File: src/rtl/alignment.sv
// Exponent-alignment stage ahead of the FP adder: picks the larger-exponent operand
// and right-shifts the other significand one bit per cycle, folding lost bits into sticky.
module alignment #(
  parameter bit EARLY_FLUSH = 1'b1
) (
  input  logic        clk,
  input  logic        rst,
  input  logic        start,
  input  logic [7:0]  expA,
  input  logic [7:0]  expB,
  input  logic [23:0] fracA,
  input  logic [23:0] fracB,
  output logic        busy,
  output logic        done,
  output logic        swap,
  output logic [7:0]  expAlign,
  output logic [26:0] fracLarge,
  output logic [26:0] fracSmall
);

  typedef enum logic [1:0] {IDLE, SHIFT, DONE} state_t;

  localparam logic [7:0] FLUSH_DIST = 8'd27;

  state_t      state_q, state_d;
  logic [7:0]  count_q, count_d;
  logic        swap_q, swap_d;
  logic [7:0]  exp_align_q, exp_align_d;
  logic [26:0] frac_large_q, frac_large_d;
  logic [26:0] frac_small_q, frac_small_d;
  logic        busy_q, busy_d;
  logic        done_q, done_d;

  logic        a_large;
  logic [7:0]  diff;
  logic [23:0] large_sig;
  logic [23:0] small_sig;
  logic [7:0]  count_dec;

  always_comb begin
    a_large   = (expA >= expB);
    diff      = a_large ? (expA - expB) : (expB - expA);
    large_sig = a_large ? fracA : fracB;
    small_sig = a_large ? fracB : fracA;
    count_dec = count_q - 8'd1;

    state_d      = state_q;
    count_d      = count_q;
    swap_d       = swap_q;
    exp_align_d  = exp_align_q;
    frac_large_d = frac_large_q;
    frac_small_d = frac_small_q;

    case (state_q)
      IDLE: begin
        if (start) begin
          swap_d       = ~a_large;
          exp_align_d  = a_large ? expA : expB;
          frac_large_d = {large_sig, 3'b000};
          frac_small_d = {small_sig, 3'b000};
          count_d      = diff;
          if (diff == 8'd0) begin
            state_d = DONE;
          end else if (EARLY_FLUSH && (diff >= FLUSH_DIST)) begin
            // Every significand bit would land in sticky anyway, so skip the iteration.
            frac_small_d = {26'd0, |small_sig};
            state_d      = DONE;
          end else begin
            state_d = SHIFT;
          end
        end
      end
      SHIFT: begin
        frac_small_d = {1'b0, frac_small_q[26:2], frac_small_q[1] | frac_small_q[0]};
        count_d      = count_dec;
        if (count_dec == 8'd0) begin
          state_d = DONE;
        end
      end
      DONE: begin
        state_d = IDLE;
      end
      default: begin
        state_d = IDLE;
      end
    endcase

    busy_d = (state_d != IDLE);
    done_d = (state_d == DONE);
  end

  always_ff @(posedge clk) begin
    if (rst) begin
      state_q      <= IDLE;
      count_q      <= '0;
      swap_q       <= 1'b0;
      exp_align_q  <= '0;
      frac_large_q <= '0;
      frac_small_q <= '0;
      busy_q       <= 1'b0;
      done_q       <= 1'b0;
    end else begin
      state_q      <= state_d;
      count_q      <= count_d;
      swap_q       <= swap_d;
      exp_align_q  <= exp_align_d;
      frac_large_q <= frac_large_d;
      frac_small_q <= frac_small_d;
      busy_q       <= busy_d;
      done_q       <= done_d;
    end
  end

  assign busy      = busy_q;
  assign done      = done_q;
  assign swap      = swap_q;
  assign expAlign  = exp_align_q;
  assign fracLarge = frac_large_q;
  assign fracSmall = frac_small_q;

endmodule
File: config.mk
export PLATFORM = asap7
export DESIGN_NAME = alignment
export DESIGN_NICKNAME = d
export VERILOG_FILES = /design/src/rtl/alignment.sv
export SDC_FILE = /design/constraint.sdc
export NUM_CORES = 1
export LEC_CHECK = 0
export BUFFER_PORTS_ARGS = -buffer_cell BUFx2_ASAP7_75t_R
export CELL_PAD_IN_SITES_DETAIL_PLACEMENT = 2
export CELL_PAD_IN_SITES_GLOBAL_PLACEMENT = 2
export CORE_MARGIN = 1.5
export CORE_UTILIZATION = 37
export CORNER = BC
export DETAILED_ROUTE_END_ITERATION = 7
export HOLD_SLACK_MARGIN = 8.0
export PLACE_DENSITY_LB_ADDON = 0.25
export REMOVE_ABC_BUFFERS = 1
export SLEW_MARGIN = 0
export SYNTH_ARGS = -nofsm -noshare
export SYNTH_HDL_FRONTEND = slang
export SYNTH_SLANG_ARGS = --single-unit
File: constraint.sdc
# times in ps, capacitances in fF
create_clock -name clk -period 550 [get_ports clk]
set_input_delay 27.5 -clock clk [delete_from_list [all_inputs] [get_ports clk]]
set_output_delay 27.5 -clock clk [all_outputs]
set_load 0.5 [all_outputs]
* Yosys cells after proc, flatten, opt, wreduce, memory -nomap -nowiden *
Cells that the tools add are included.

word-level totals
  bits in writable memories = 0
  output and inout port bits = 65
  bits in latches = 0
  input port bits = 67
  register bits = 72
  word-level logic and storage cells = 41
  memories kept = 0
  ROM bits = 0

operators by class
  shift-type cells = 0
  div/mod/pow operators = 0
  muxes and demuxes = 15
  $add $sub $neg = 3
  bitwise operators = 2
  equal/unequal tests = 3
  multipliers = 0
  reductions and logical operators = 8
  magnitude comparators = 2

operators by type and width
  cell                   count
  $mux W27               3
  $pmux W27 S2           1
  $mux W24               2
  $mux W8                3
  $reduce_or A24 Y1      1
  $logic_not A8 Y1       2
  $pmux W8 S2            1
  $sub A8 B8 Y8          2
  $ge A8 B5 Y1 const B   1
  $ge A8 B8 Y1           1
  $mux W2                4
  $sub A8 B1 Y8 const B  1
  $pmux W2 S2            1
  $reduce_and A2 Y1      2
  $reduce_bool A2 Y1     2
  $eq A2 B1 Y1 const B   1
  $eq A2 B2 Y1 const B   1
  $logic_not A2 Y1       1
  $ne A2 B2 Y1 const B   1
  $not A1 Y1             1
  $or A1 B1 Y1           1

* Longest topological paths before layout *
Gate-level depths: netlist (run 1).

  depth in word-level cells = 8
  depth in mapped cells = 14
  mapped depth without buffers = 11

* Least setup slack after synthesis (run 1) *
OpenSTA, ideal clock, no wires.

  kind = input to register
  from = input expA[0]
  to = register frac_small_q[0], in the netlist fracSmall[0]
  arrival = 297.8 ps
  slack = 242.1 ps
  setup time = 10.1 ps
  buffers on the path = 2
  cell stages on the path = 13
  required time = 539.9 ps
  cell sequence = INVx1 > AND2x2 > FAx1 > OR2x2 > MAJx2 > AO32x1 > AO21x1 > BUFx6f > BUFx6f > AO21x1 > OR5x1 > OR4x1 > OA211x2

on the way
  cells in the longest elaborated chain, start to end = 7
  elaborated cells on any way between the ends = 12
  classes of those cells = add/sub (2); order compare (2); mux (6); reduce/logical (2)

ends and longest elaborated chain
  item                                                      line    source
  from (decl)                                               9       input logic [7:0] expA,
  $sub A8 B8 Y8 / $ge A8 B8 Y1 (equally long branches)      42, 41
  $mux W8 / $mux W24 (equally long branches)                42, 44
  $ge A8 B5 Y1 / $reduce_or A24 Y1 (equally long branches)  64, 66
  $mux W27                                                  64      end else if (EARLY_FLUSH && (diff >= FLUSH_DIST)) begin
  $mux W27 (*)                                              62      if (diff == 8'd0) begin
  $mux W27 (*)                                              56      if (start) begin
  $pmux W27 S2 (*)                                          54      case (state_q)
  to (signal assigned)                                      108     frac_small_q <= frac_small_d;
  to (decl)                                                 30      logic [26:0] frac_small_q, frac_small_d;

Every way passes the cells marked *; elsewhere a longest branch is shown, timed or not. The select of a mux whose other input is x is not followed.
A chain may end at the register's enable or synchronous reset.

* Worst setup path in the final report (run 1) *
  from = input expA[0]
  to = register frac_small_q[15], in the netlist fracSmall[15]

on the way
  cells in the longest elaborated chain, start to end = 7
  elaborated cells on any way between the ends = 11
  classes of those cells = add/sub (2); order compare (2); mux (6); reduce/logical (1)

ends and longest elaborated chain
  item                                                  line    source
  $sub A8 B8 Y8 / $ge A8 B8 Y1 (equally long branches)  42, 41
  $mux W8                                               42      diff = a_large ? (expA - expB) : (expB - expA);
  $ge A8 B5 Y1                                          64
  $mux W27                                              64
  $mux W27 (*)                                          62
  $mux W27 (*)                                          56
  $pmux W27 S2 (*)                                      54

Marks and branches as above.

==> metrics.cfg, run 1 <==
[status]
status=finished clean

[setup_path]
timing.rr.end=fracSmall[15]
worstSetupStartpoint=expA[0]
worst-path-stages=14
slowest_delay_ps=70
critPathMaxFanout=20
rr_startpoint=state_q[1]
cpMostUsedCell=BUFx3
critPathArrivalTime_ps=412
crit_path_end_kind=flip-flop
rrSetupSlack_ps=230
endpoint=fracSmall[15]
required_ps=585
cp_top_family=simple AND/OR/NAND/NOR gates
worst-path-buf-inv=4
cp-start-kind=primary input
slowest_stage=OR4x1
worst-setup-path-type=primary input to flip-flop
cp_cell_sequence=BUFx2 > INVx1 > AND2x2 > FAx1 > OR2x2 > MAJx2 > NAND3x2 > AND3x1 > BUFx3 > AO221x1 > AO32x1 > OR4x1 > BUFx3 > OAI21x1
r2r_cells=6

[global_routing]
grt_overflow=0
grt_pass1_vias=6554
grt_max_degree=65
grt_pass1_wl_um=3520
track_usage_pct=9.09

[power_and_ir_drop]
power_density_nw_per_um2=7280
leakage_nw=57.8
clock_power_share_pct=24.8
peakVddDrop_uv=1800
comb_power_share_pct=39.0
p_switching_mw=0.218
p_seq_share_pct=36.2
swShare_pct=32.9
p_int_mw=0.444

[clock_network]
cts.sinks=71
worstSkewPairLatency_ps=48
numCtsBuffers=9
cts_buffer_depth=2
cts_hold_buf=68
post-cts-setup-buffers=0
cts_tree=built
htree_levels=3
path_clk_slew_ps=18
root_buffer=BUFx4
ctsResizeCount=0

[placement]
gp_congestion=0.570
dp.final_hpwl_um=1640
port_buffers=128

[logic_synthesis]
synthTopCellsByArea=DFFHQNx1, AND2x2, OA211x2
synth-simple-area-share_pct=25.7
synth_seq_area_share_pct=27.5
synth-compound-area-share_pct=32.4
synth_seq_cells=71
synth_most_common_cell=AND2x2
ys.flop_type=DFFHQNx1
async_flop_share_pct=0
synthAdderAreaFrac_pct=1.76
synthCells=622
synth_comb_area_leader=compound AO/OA/AOI/OAI gates
yosysWarnings=1
synth_cell_types=47
synth_xor_area_share_pct=1.96
synth_area_per_cell_um2=0.121
ys_top_cells_by_count=AND2x2, INVx1, DFFHQNx1
synth_area_leader_cell=DFFHQNx1
synth_top_area_share_pct=27.5
syn-cell-area_um2=75.2

[layout]
final-seq-area_um2=20.7
nNetsFinal=859
nFillCells=1397
syn_to_final_growth_pct=20.8
diodes=0
multi_input_area_um2=46.5
drive_gt1_share_pct=52.8

[sta]
slew_violations=0
rsz0062_at_grt=false
min_period_over_period_pct=68.5
max-slew-margin-rel_pct=31.9
tightest_slew_ps=218
fin_skew_ps=2.74
period_needed_ps=377
worst_hold_slack_ps=11.4
setup_viol=0
finalSetupTns_ps=0
max_freq_mhz=2660
hold_viol=0

[min_path]
hp-class=primary input to flip-flop
hold_start=fracB[18]

[routing]
wirelength_um=2270
drt_iter0_markers=147
wl_per_cell_um=2.52
route.vias.total=6549
drc_errors=0
dr.pass1.iters=4
vias_per_cell=7.28
antenna_left=0

[floorplan]
die_area_um2=298
start_util_pct=37.7
rows=52
chipHeight_um=17.3
fp.dieW_um=17.3
io_pins=132
core_um2=199

[flow_run]
cap_violations=0

[routing by layer]
layer,GRT usage (%),wire [µm],vias to the layer above
M1,-,-,2511
M6,0,0,0
M4,1.93,134,84
M5,2.76,79,0
M2,20.1,909,3669
M7,0,0,-
M3,19.2,1150,285
[kinds of logic (layout without fill, tap and decap cells)]
logic type,Yosys count,in the layout
compound gates,191,191
xor+xnor,9,9
fa+ha+maj,9,9
buf+inv,132,303
flops,71,71
other cells,1,3
simple gates,209,209
[through the flow]
step / instance area [µm²] / instances / worst slack (ps) / util, % / power (mW)
floorplan: 71.1 / 578 / 50.4 / - / 0.426
global placement: 83.9 / 815 / 134 / 42.1 / 0.486
detailed placement: 83.9 / 815 / 127 / 42.1 / 0.489
CTS: 90.9 / 899 / 176 / 45.6 / 0.665
global route: 90.9 / 899 / 162 / 45.6 / 0.683
finish: 90.9 / 899 / 173 / 45.6 / 0.662
[flip-flops by register name (all words and copies together), names as in the netlist]
register and cells:
state_q 2, busy 1, count_q 8, fracLarge 24, fracSmall 27, swap 1
expAlign 8
[power groups by stage]
| stage | Combinational (mW) | Sequential [mW] | Clock, mW |
|---|---|---|---|
| floorplan | 0.181 | 0.245 | 0 |
| detailed placement | 0.242 | 0.247 | 0 |
| global route | 0.271 | 0.240 | 0.172 |
| finish | 0.258 | 0.239 | 0.164 |
| global placement | 0.240 | 0.246 | 0 |
| CTS | 0.259 | 0.239 | 0.167 |
[area by class of cell]
type | instances | area share, %
multi-input cells | 418 | 51.1
flip-flops and latches | 71 | 22.8
repair buffers | 201 | 16.2
inverters | 86 | 4.17
well taps | 104 | 3.34
clock buffers | 13 | 1.96
clock inverters | 3 | 0.273
tie cells | 3 | 0.144
[worst reg2reg max path: cells and delay by family, from the launching register on]
kind	cells	stage delay (ps)
simple gates	3	144
buf+inv	2	90
flops	1	54
compound gates	1	20
[how the worst min path moves through the flow]
stage,endpoint,slack [ps],cells past startpoint
global route,fracSmall[21],9,4
floorplan,fracSmall[3],23,1
finish,fracSmall[21],11,4
detailed placement,fracSmall[2],37,1
CTS,fracSmall[7],9,4
global placement,fracSmall[2],37,1
[cells in the final DEF, fill, tap and decap left out, types with 3 or more instances in the layout]
cell and n:
AO32x1 5, AO31x2 6, DFFHQNx1 71, AND2x2 95
AO22x1 4, BUFx3 5, OAI22x1 9, AOI22x1 4
OA21x2 11, INVx1 84, OA22x2 20, NAND2x1 19
AO21x1 23, OR4x1 5, OR3x1 34, AO221x1 9
NOR2x1 9, OAI21x1 22, AND4x1 13, BUFx4 9
OR2x2 4, OR5x1 9, MAJx2 7, AOI21x1 26
AND3x1 14, OA211x2 39, XNOR2x2 5, BUFx2 197
TIELOx1 3, AO222x2 3
Note: power is estimated with default switching activity, not from simulation.
==> run 2: changes to the inputs <==
- CORE_UTILIZATION: 37 -> 35
- clock period: 550 -> 360 ps (I/O delays scaled with it)
==> run 2 against run 1 <==
Against the previous run: worst hold slack worse by 2.4 ps; final area rose by 2.9%; first-iteration DRC count shrank 18%.
==> metrics.cfg, run 2 (same netlist as run 1, synthesis figures left out) <==
[routing]
wl_per_cell_um=2.52  ; about the same
dr.pass1.iters=4  ; unchanged
route.vias.total=6746  ; was 6549
antenna_left=0  ; unchanged
drc_errors=0  ; unchanged
drt_iter0_markers=121  ; was 147
vias_per_cell=7.23  ; was 7.28
wirelength_um=2350  ; was 2270 µm

[sta]
slew_violations=0  ; unchanged
fin_skew_ps=3.42  ; was 2.74 ps
period_needed_ps=318
hold_viol=0  ; unchanged
worst_hold_slack_ps=9.01  ; was 11.4 ps
min_period_over_period_pct=88.4
setup_ws_ps=41.6  ; was 173 ps
setup_viol=0  ; unchanged
tightest_slew_ps=149  ; was 218 ps
rsz0062_at_grt=false  ; unchanged
max-slew-margin-rel_pct=53.4  ; was 31.9%
max_freq_mhz=3140

[setup_path]
required_ps=400  ; was 585 ps
worst-path-stages=14  ; unchanged
timing.rr.end=expAlign[0]  ; was fracSmall[15]
cp_top_family=compound AO/OA/AOI/OAI gates  ; was simple AND/OR/NAND/NOR gates
rr_startpoint=state_q[0]  ; was state_q[1]
critPathArrivalTime_ps=359  ; was 412 ps
r2r_cells=6  ; unchanged
slowest_delay_ps=44  ; was 70 ps
cpMostUsedCell=BUFx2  ; was BUFx3
cp_cell_sequence=BUFx2 > INVx1 > AND2x2 > FAx1 > OR2x2 > MAJx2 > AO32x1 > AO21x2 > OA21x2 > XNOR2x2 > OR4x1 > BUFx6f > OAI21x1 > BUFx2  ; was BUFx2 > INVx1 > AND2x2 > FAx1 > OR2x2 > MAJx2 > NAND3x2 > AND3x1 > BUFx3 > AO221x1 > AO32x1 > OR4x1 > BUFx3 > OAI21x1
worst-setup-path-type=primary input to flip-flop  ; unchanged
cp-start-kind=primary input  ; unchanged
crit_path_end_kind=flip-flop  ; unchanged
worst-path-buf-inv=4  ; unchanged
critPathMaxFanout=26  ; was 20
slowest_stage=AO21x2  ; was OR4x1
rrSetupSlack_ps=106  ; was 230 ps

[layout]
postLayoutCoreUtil_pct=44.7  ; was 45.6%
diodes=0  ; unchanged
finalNonFillerCells=933  ; was 899
multi_input_area_um2=46.5  ; unchanged
largest_register_ffs=27  ; unchanged
syn_to_final_growth_pct=24.3  ; was 20.8%
nNetsFinal=891  ; was 859
final-seq-area_um2=20.7  ; unchanged
mostFrequentLayoutCells=BUFx2, AND2x2, INVx1, DFFHQNx1, OA211x2  ; unchanged
layout_commonest_cell=BUFx2  ; unchanged
drive_gt1_share_pct=54.7  ; was 52.8%
nFillCells=1429  ; was 1397

[placement]
dp.final_hpwl_um=1710  ; was 1640 µm
pre_cts_ws_ps=4.07  ; was 127 ps
gp_congestion=0.560  ; was 0.570
placed_cells=827  ; was 815
port_buffers=128  ; unchanged

[global_routing]
grt_pass1_wl_um=3560  ; was 3520 µm
grt_pass1_vias=6709  ; was 6554
track_usage_pct=9.03  ; was 9.09%
grt_overflow=0  ; unchanged
grt_max_degree=41  ; was 65

[floorplan]
fp.dieW_um=17.7  ; was 17.3 µm
chipHeight_um=17.7  ; was 17.3 µm
io_pins=132  ; unchanged
start_util_pct=35.9  ; was 37.7%
core_um2=209  ; was 199 µm²
rows=53  ; was 52
die_area_um2=312  ; was 298 µm²

[power_and_ir_drop]
peakVddDrop_uv=2690  ; was 1800 µV
total_power_mw=1.02  ; was 0.662 mW
leakage_nw=60.1  ; was 57.8 nW
power_density_nw_per_um2=10900  ; was 7280 nW/µm²

[clock_network]
root_buffer=BUFx4  ; unchanged
cts_tree=built  ; unchanged
cts_buffer_depth=2  ; unchanged
cts_hold_buf=90  ; was 68
ctsResizeCount=0  ; unchanged
post-cts-setup-buffers=0  ; unchanged
numCtsBuffers=9  ; unchanged
cts.sinks=71  ; unchanged
worstSkewPairLatency_ps=50  ; was 48 ps
path_clk_slew_ps=19  ; was 18 ps
htree_levels=3  ; unchanged

[min_path]
holdPathEnd=fracSmall[20]  ; was fracSmall[21]
hp-class=primary input to flip-flop  ; unchanged
hold_start=fracA[17]  ; was fracB[18]
worstHoldPathCells=5  ; was 4

[flow_run]
cap_violations=0  ; unchanged

[status]
status=finished clean  ; unchanged

[run 2: cell count changes in the layout (fill, tap and decap cells not counted), sizes merged]
| cell | delta |
|---|---|
| BUF | +32 |
[run 2: worst max-delay path by stage]
stage | from | to
after floorplan | expA[0] | fracSmall[3]
after global placement | expA[0] | fracSmall[15]
after detailed placement | expA[0] | fracSmall[16]
after CTS | expA[0] | fracSmall[5]
after global routing | expA[0] | fracSmall[22]
final | expA[0] | fracSmall[8]
[run 2: final cells by class]
class / count / share of cell area, %
clock buffer: 13 / 1.90
clock inverter: 3 / 0.265
inverter: 86 / 4.05
multi-input combinational: 418 / 49.7
sequential: 71 / 22.1
tap: 106 / 3.30
tie: 3 / 0.140
timing repair buffer: 233 / 18.5
[run 2: power by group]
group	switching (mW)	internal, mW	total [mW]
Combinational	0.197	0.206	0.403
Clock	0.121	0.130	0.252
Sequential	0.0193	0.347	0.366
Total	0.337	0.683	1.02
[run 2: routing by layer]
metal,routed length (µm),up-vias,GRT usage (%)
M1,-,2577,-
M2,905,3732,19.3
M3,1200,348,19.6
M4,160,89,2.16
M5,83,0,2.42
M6,0,0,0
M7,0,-,0
[run 2: per-stage QoR]
step / setup TNS (ps) / instance area [µm²]
6_report: 0 / 93.5
5_1_grt: 0 / 93.5
4_1_cts: 0 / 93.5
3_5_place_dp: 0 / 84.9
3_3_place_gp: 0 / 84.9
2_1_floorplan: -3880 / 71.1
[run 2: worst min-delay path: stages]
cell and delay (ps):
BUFx2 13, AND2x2 15, AOI21x1 5, BUFx2 13
OAI21x1 7
==> run 3: changes to the inputs <==
- CORE_ASPECT_RATIO: default -> 0.8
==> run 3 against run 2 <==
Against the previous run: register-to-register slack worse by 3 ps; combinational power hardly changed; clock-buffer cell count grew 1; critical endpoint is now fracSmall[26]; non-clock buffer count up 1; critical path type unchanged; highest routed layer unchanged; sequential power about the same; worst setup slack improved by 9.0 ps; utilization decreased by 0.14 points.
==> metrics.cfg, run 3 (same netlist as run 1, synthesis figures left out) <==
[sta]
rsz0062_at_grt=false  ; unchanged
slew_violations=0  ; unchanged
max-slew-margin-rel_pct=54.3  ; was 53.4%
worst_hold_slack_ps=9.97  ; was 9.01 ps
setup_ws_ps=50.6  ; was 41.6 ps
tightest_slew_ps=146  ; was 149 ps
max_freq_mhz=3230  ; was 3140 MHz
fin_skew_ps=2.87  ; was 3.42 ps
period_needed_ps=309  ; was 318 ps
setup_viol=0  ; unchanged
min_period_over_period_pct=85.9  ; was 88.4%
finalSetupTns_ps=0  ; unchanged
hold_viol=0  ; unchanged

[status]
status=finished clean  ; unchanged

[setup_path]
timing.rr.end=fracSmall[0]  ; was expAlign[0]
rr_startpoint=state_q[0]  ; unchanged
rrSetupSlack_ps=102  ; was 106 ps
worstSetupStartpoint=expA[0]  ; unchanged
required_ps=400  ; about the same
critPathMaxFanout=25  ; was 26
r2r_cells=8  ; was 6
crit_path_end_kind=flip-flop  ; unchanged
endpoint=fracSmall[26]  ; was fracSmall[8]
critPathArrivalTime_ps=350  ; was 359 ps
cp-start-kind=primary input  ; unchanged
worst-setup-path-type=primary input to flip-flop  ; unchanged

[layout]
postLayoutCoreUtil_pct=44.5  ; was 44.7%
final_area_um2=94.4  ; was 93.5 µm²
nNetsFinal=892  ; was 891
mostFrequentLayoutCells=BUFx2, AND2x2, INVx1, DFFHQNx1, OA211x2  ; unchanged
syn_to_final_growth_pct=25.5  ; was 24.3%
largest_register_ffs=27  ; unchanged
finalNonFillerCells=924  ; was 933
diodes=0  ; unchanged
layout_commonest_cell=BUFx2  ; unchanged
drive_gt1_share_pct=54.7  ; about the same

[clock_network]
cts_buffer_depth=2  ; unchanged
numCtsBuffers=9  ; unchanged
root_buffer=BUFx4  ; unchanged
cts.sinks=71  ; unchanged
htree_levels=3  ; unchanged
path_clk_slew_ps=19  ; about the same
post-cts-setup-buffers=0  ; unchanged
worstSkewPairLatency_ps=48  ; was 50 ps
cts_tree=built  ; unchanged

[placement]
port_buffers=128  ; unchanged
dp.final_hpwl_um=1710  ; about the same
dpl_cell_area_um2=84.6  ; was 84.9 µm²
pre_cts_ws_ps=19.2  ; was 4.07 ps
placed_cells=816  ; was 827
gp_congestion=0.542  ; was 0.560

[routing]
drt_iter0_markers=167  ; was 121
dr.pass1.iters=4  ; unchanged
wirelength_um=2340  ; was 2350 µm
route.vias.total=6727  ; was 6746
vias_per_cell=7.28  ; was 7.23
wl_per_cell_um=2.53  ; was 2.52 µm
antenna_left=0  ; unchanged
drc_errors=0  ; unchanged

[floorplan]
die_area_um2=312  ; about the same
core_um2=212  ; was 209 µm²
fp.dieW_um=19.4  ; was 17.7 µm
chipHeight_um=16.1  ; was 17.7 µm
start_util_pct=35.5  ; was 35.9%
io_pins=132  ; unchanged
rows=48  ; was 53

[power_and_ir_drop]
leakage_nw=61.3  ; was 60.1 nW
total_power_mw=1.11  ; was 1.02 mW
power_density_nw_per_um2=11700  ; was 10900 nW/µm²
peakVddDrop_uv=3460  ; was 2690 µV

[global_routing]
track_usage_pct=8.83  ; was 9.03%
grt_pass1_vias=6680  ; was 6709
grt_max_degree=43  ; was 41
grt_pass1_wl_um=3600  ; was 3560 µm
grt_overflow=0  ; unchanged

[min_path]
worstHoldPathCells=5  ; unchanged
hp-class=primary input to flip-flop  ; unchanged

[flow_run]
cap_violations=0  ; unchanged

## run 3: area by class of cell
cell class / instances / area, µm²
timing repair buffer: 234 / 17.4
tap: 96 / 2.80
fill: 1439 / 118
tie: 3 / 0.131
clock buffer: 14 / 2.70
inverter: 86 / 3.79
sequential: 71 / 20.7
multi-input combinational: 418 / 46.5
clock inverter: 2 / 0.394
## run 3: what timing repair did
| item | in CTS | in global routing |
|---|---|---|
| hold buffers | 92 | 0 |
| resized for setup | 0 | 0 |
| endpoints found under the hold margin | 28 | 0 |
## run 3: critical path, cell delays in order
cell	delay (ps)
BUFx2	15
INVx1	11
AND2x2	19
FAx1	25
OR2x2	26
MAJx2	26
NAND3x2	14
BUFx3	25
AO31x2	19
AND4x1	28
AOI221x1	20
OR4x1	31
BUFx6f	23
OAI22x1	17
BUFx2	18
## run 3: worst min path at each step
stage / startpoint / end / slack, ps
6_report: fracA[12] / fracSmall[15] / 10
5_1_grt: fracA[12] / fracSmall[15] / 8
4_1_cts: fracA[12] / fracSmall[15] / 8
3_5_place_dp: fracSmall[3] / fracSmall[2] / 36
3_3_place_gp: fracSmall[3] / fracSmall[2] / 35
2_1_floorplan: rst / fracSmall[3] / 13
## run 3: where the power goes
| part | internal [mW] | leakage [nW] | switching, mW | total, mW |
|---|---|---|---|---|
| registers | 0.346 | 11.5 | 0.0191 | 0.366 |
| logic | 0.206 | 47.1 | 0.197 | 0.403 |
| clock network | 0.211 | 2.65 | 0.127 | 0.338 |
| total | 0.764 | 61.3 | 0.343 | 1.11 |
## run 3: metal layers
layer	share of wire (%)	routed length, µm	global-route usage [%]	vias to the layer above
M3	47	1090	17.5	330
M2	42	987	20.2	3735
M6	0	0	0	0
M4	7.5	174	2.79	85
M1	-	-	-	2577
M5	3.4	80	2.27	0
M7	0	0	0	-
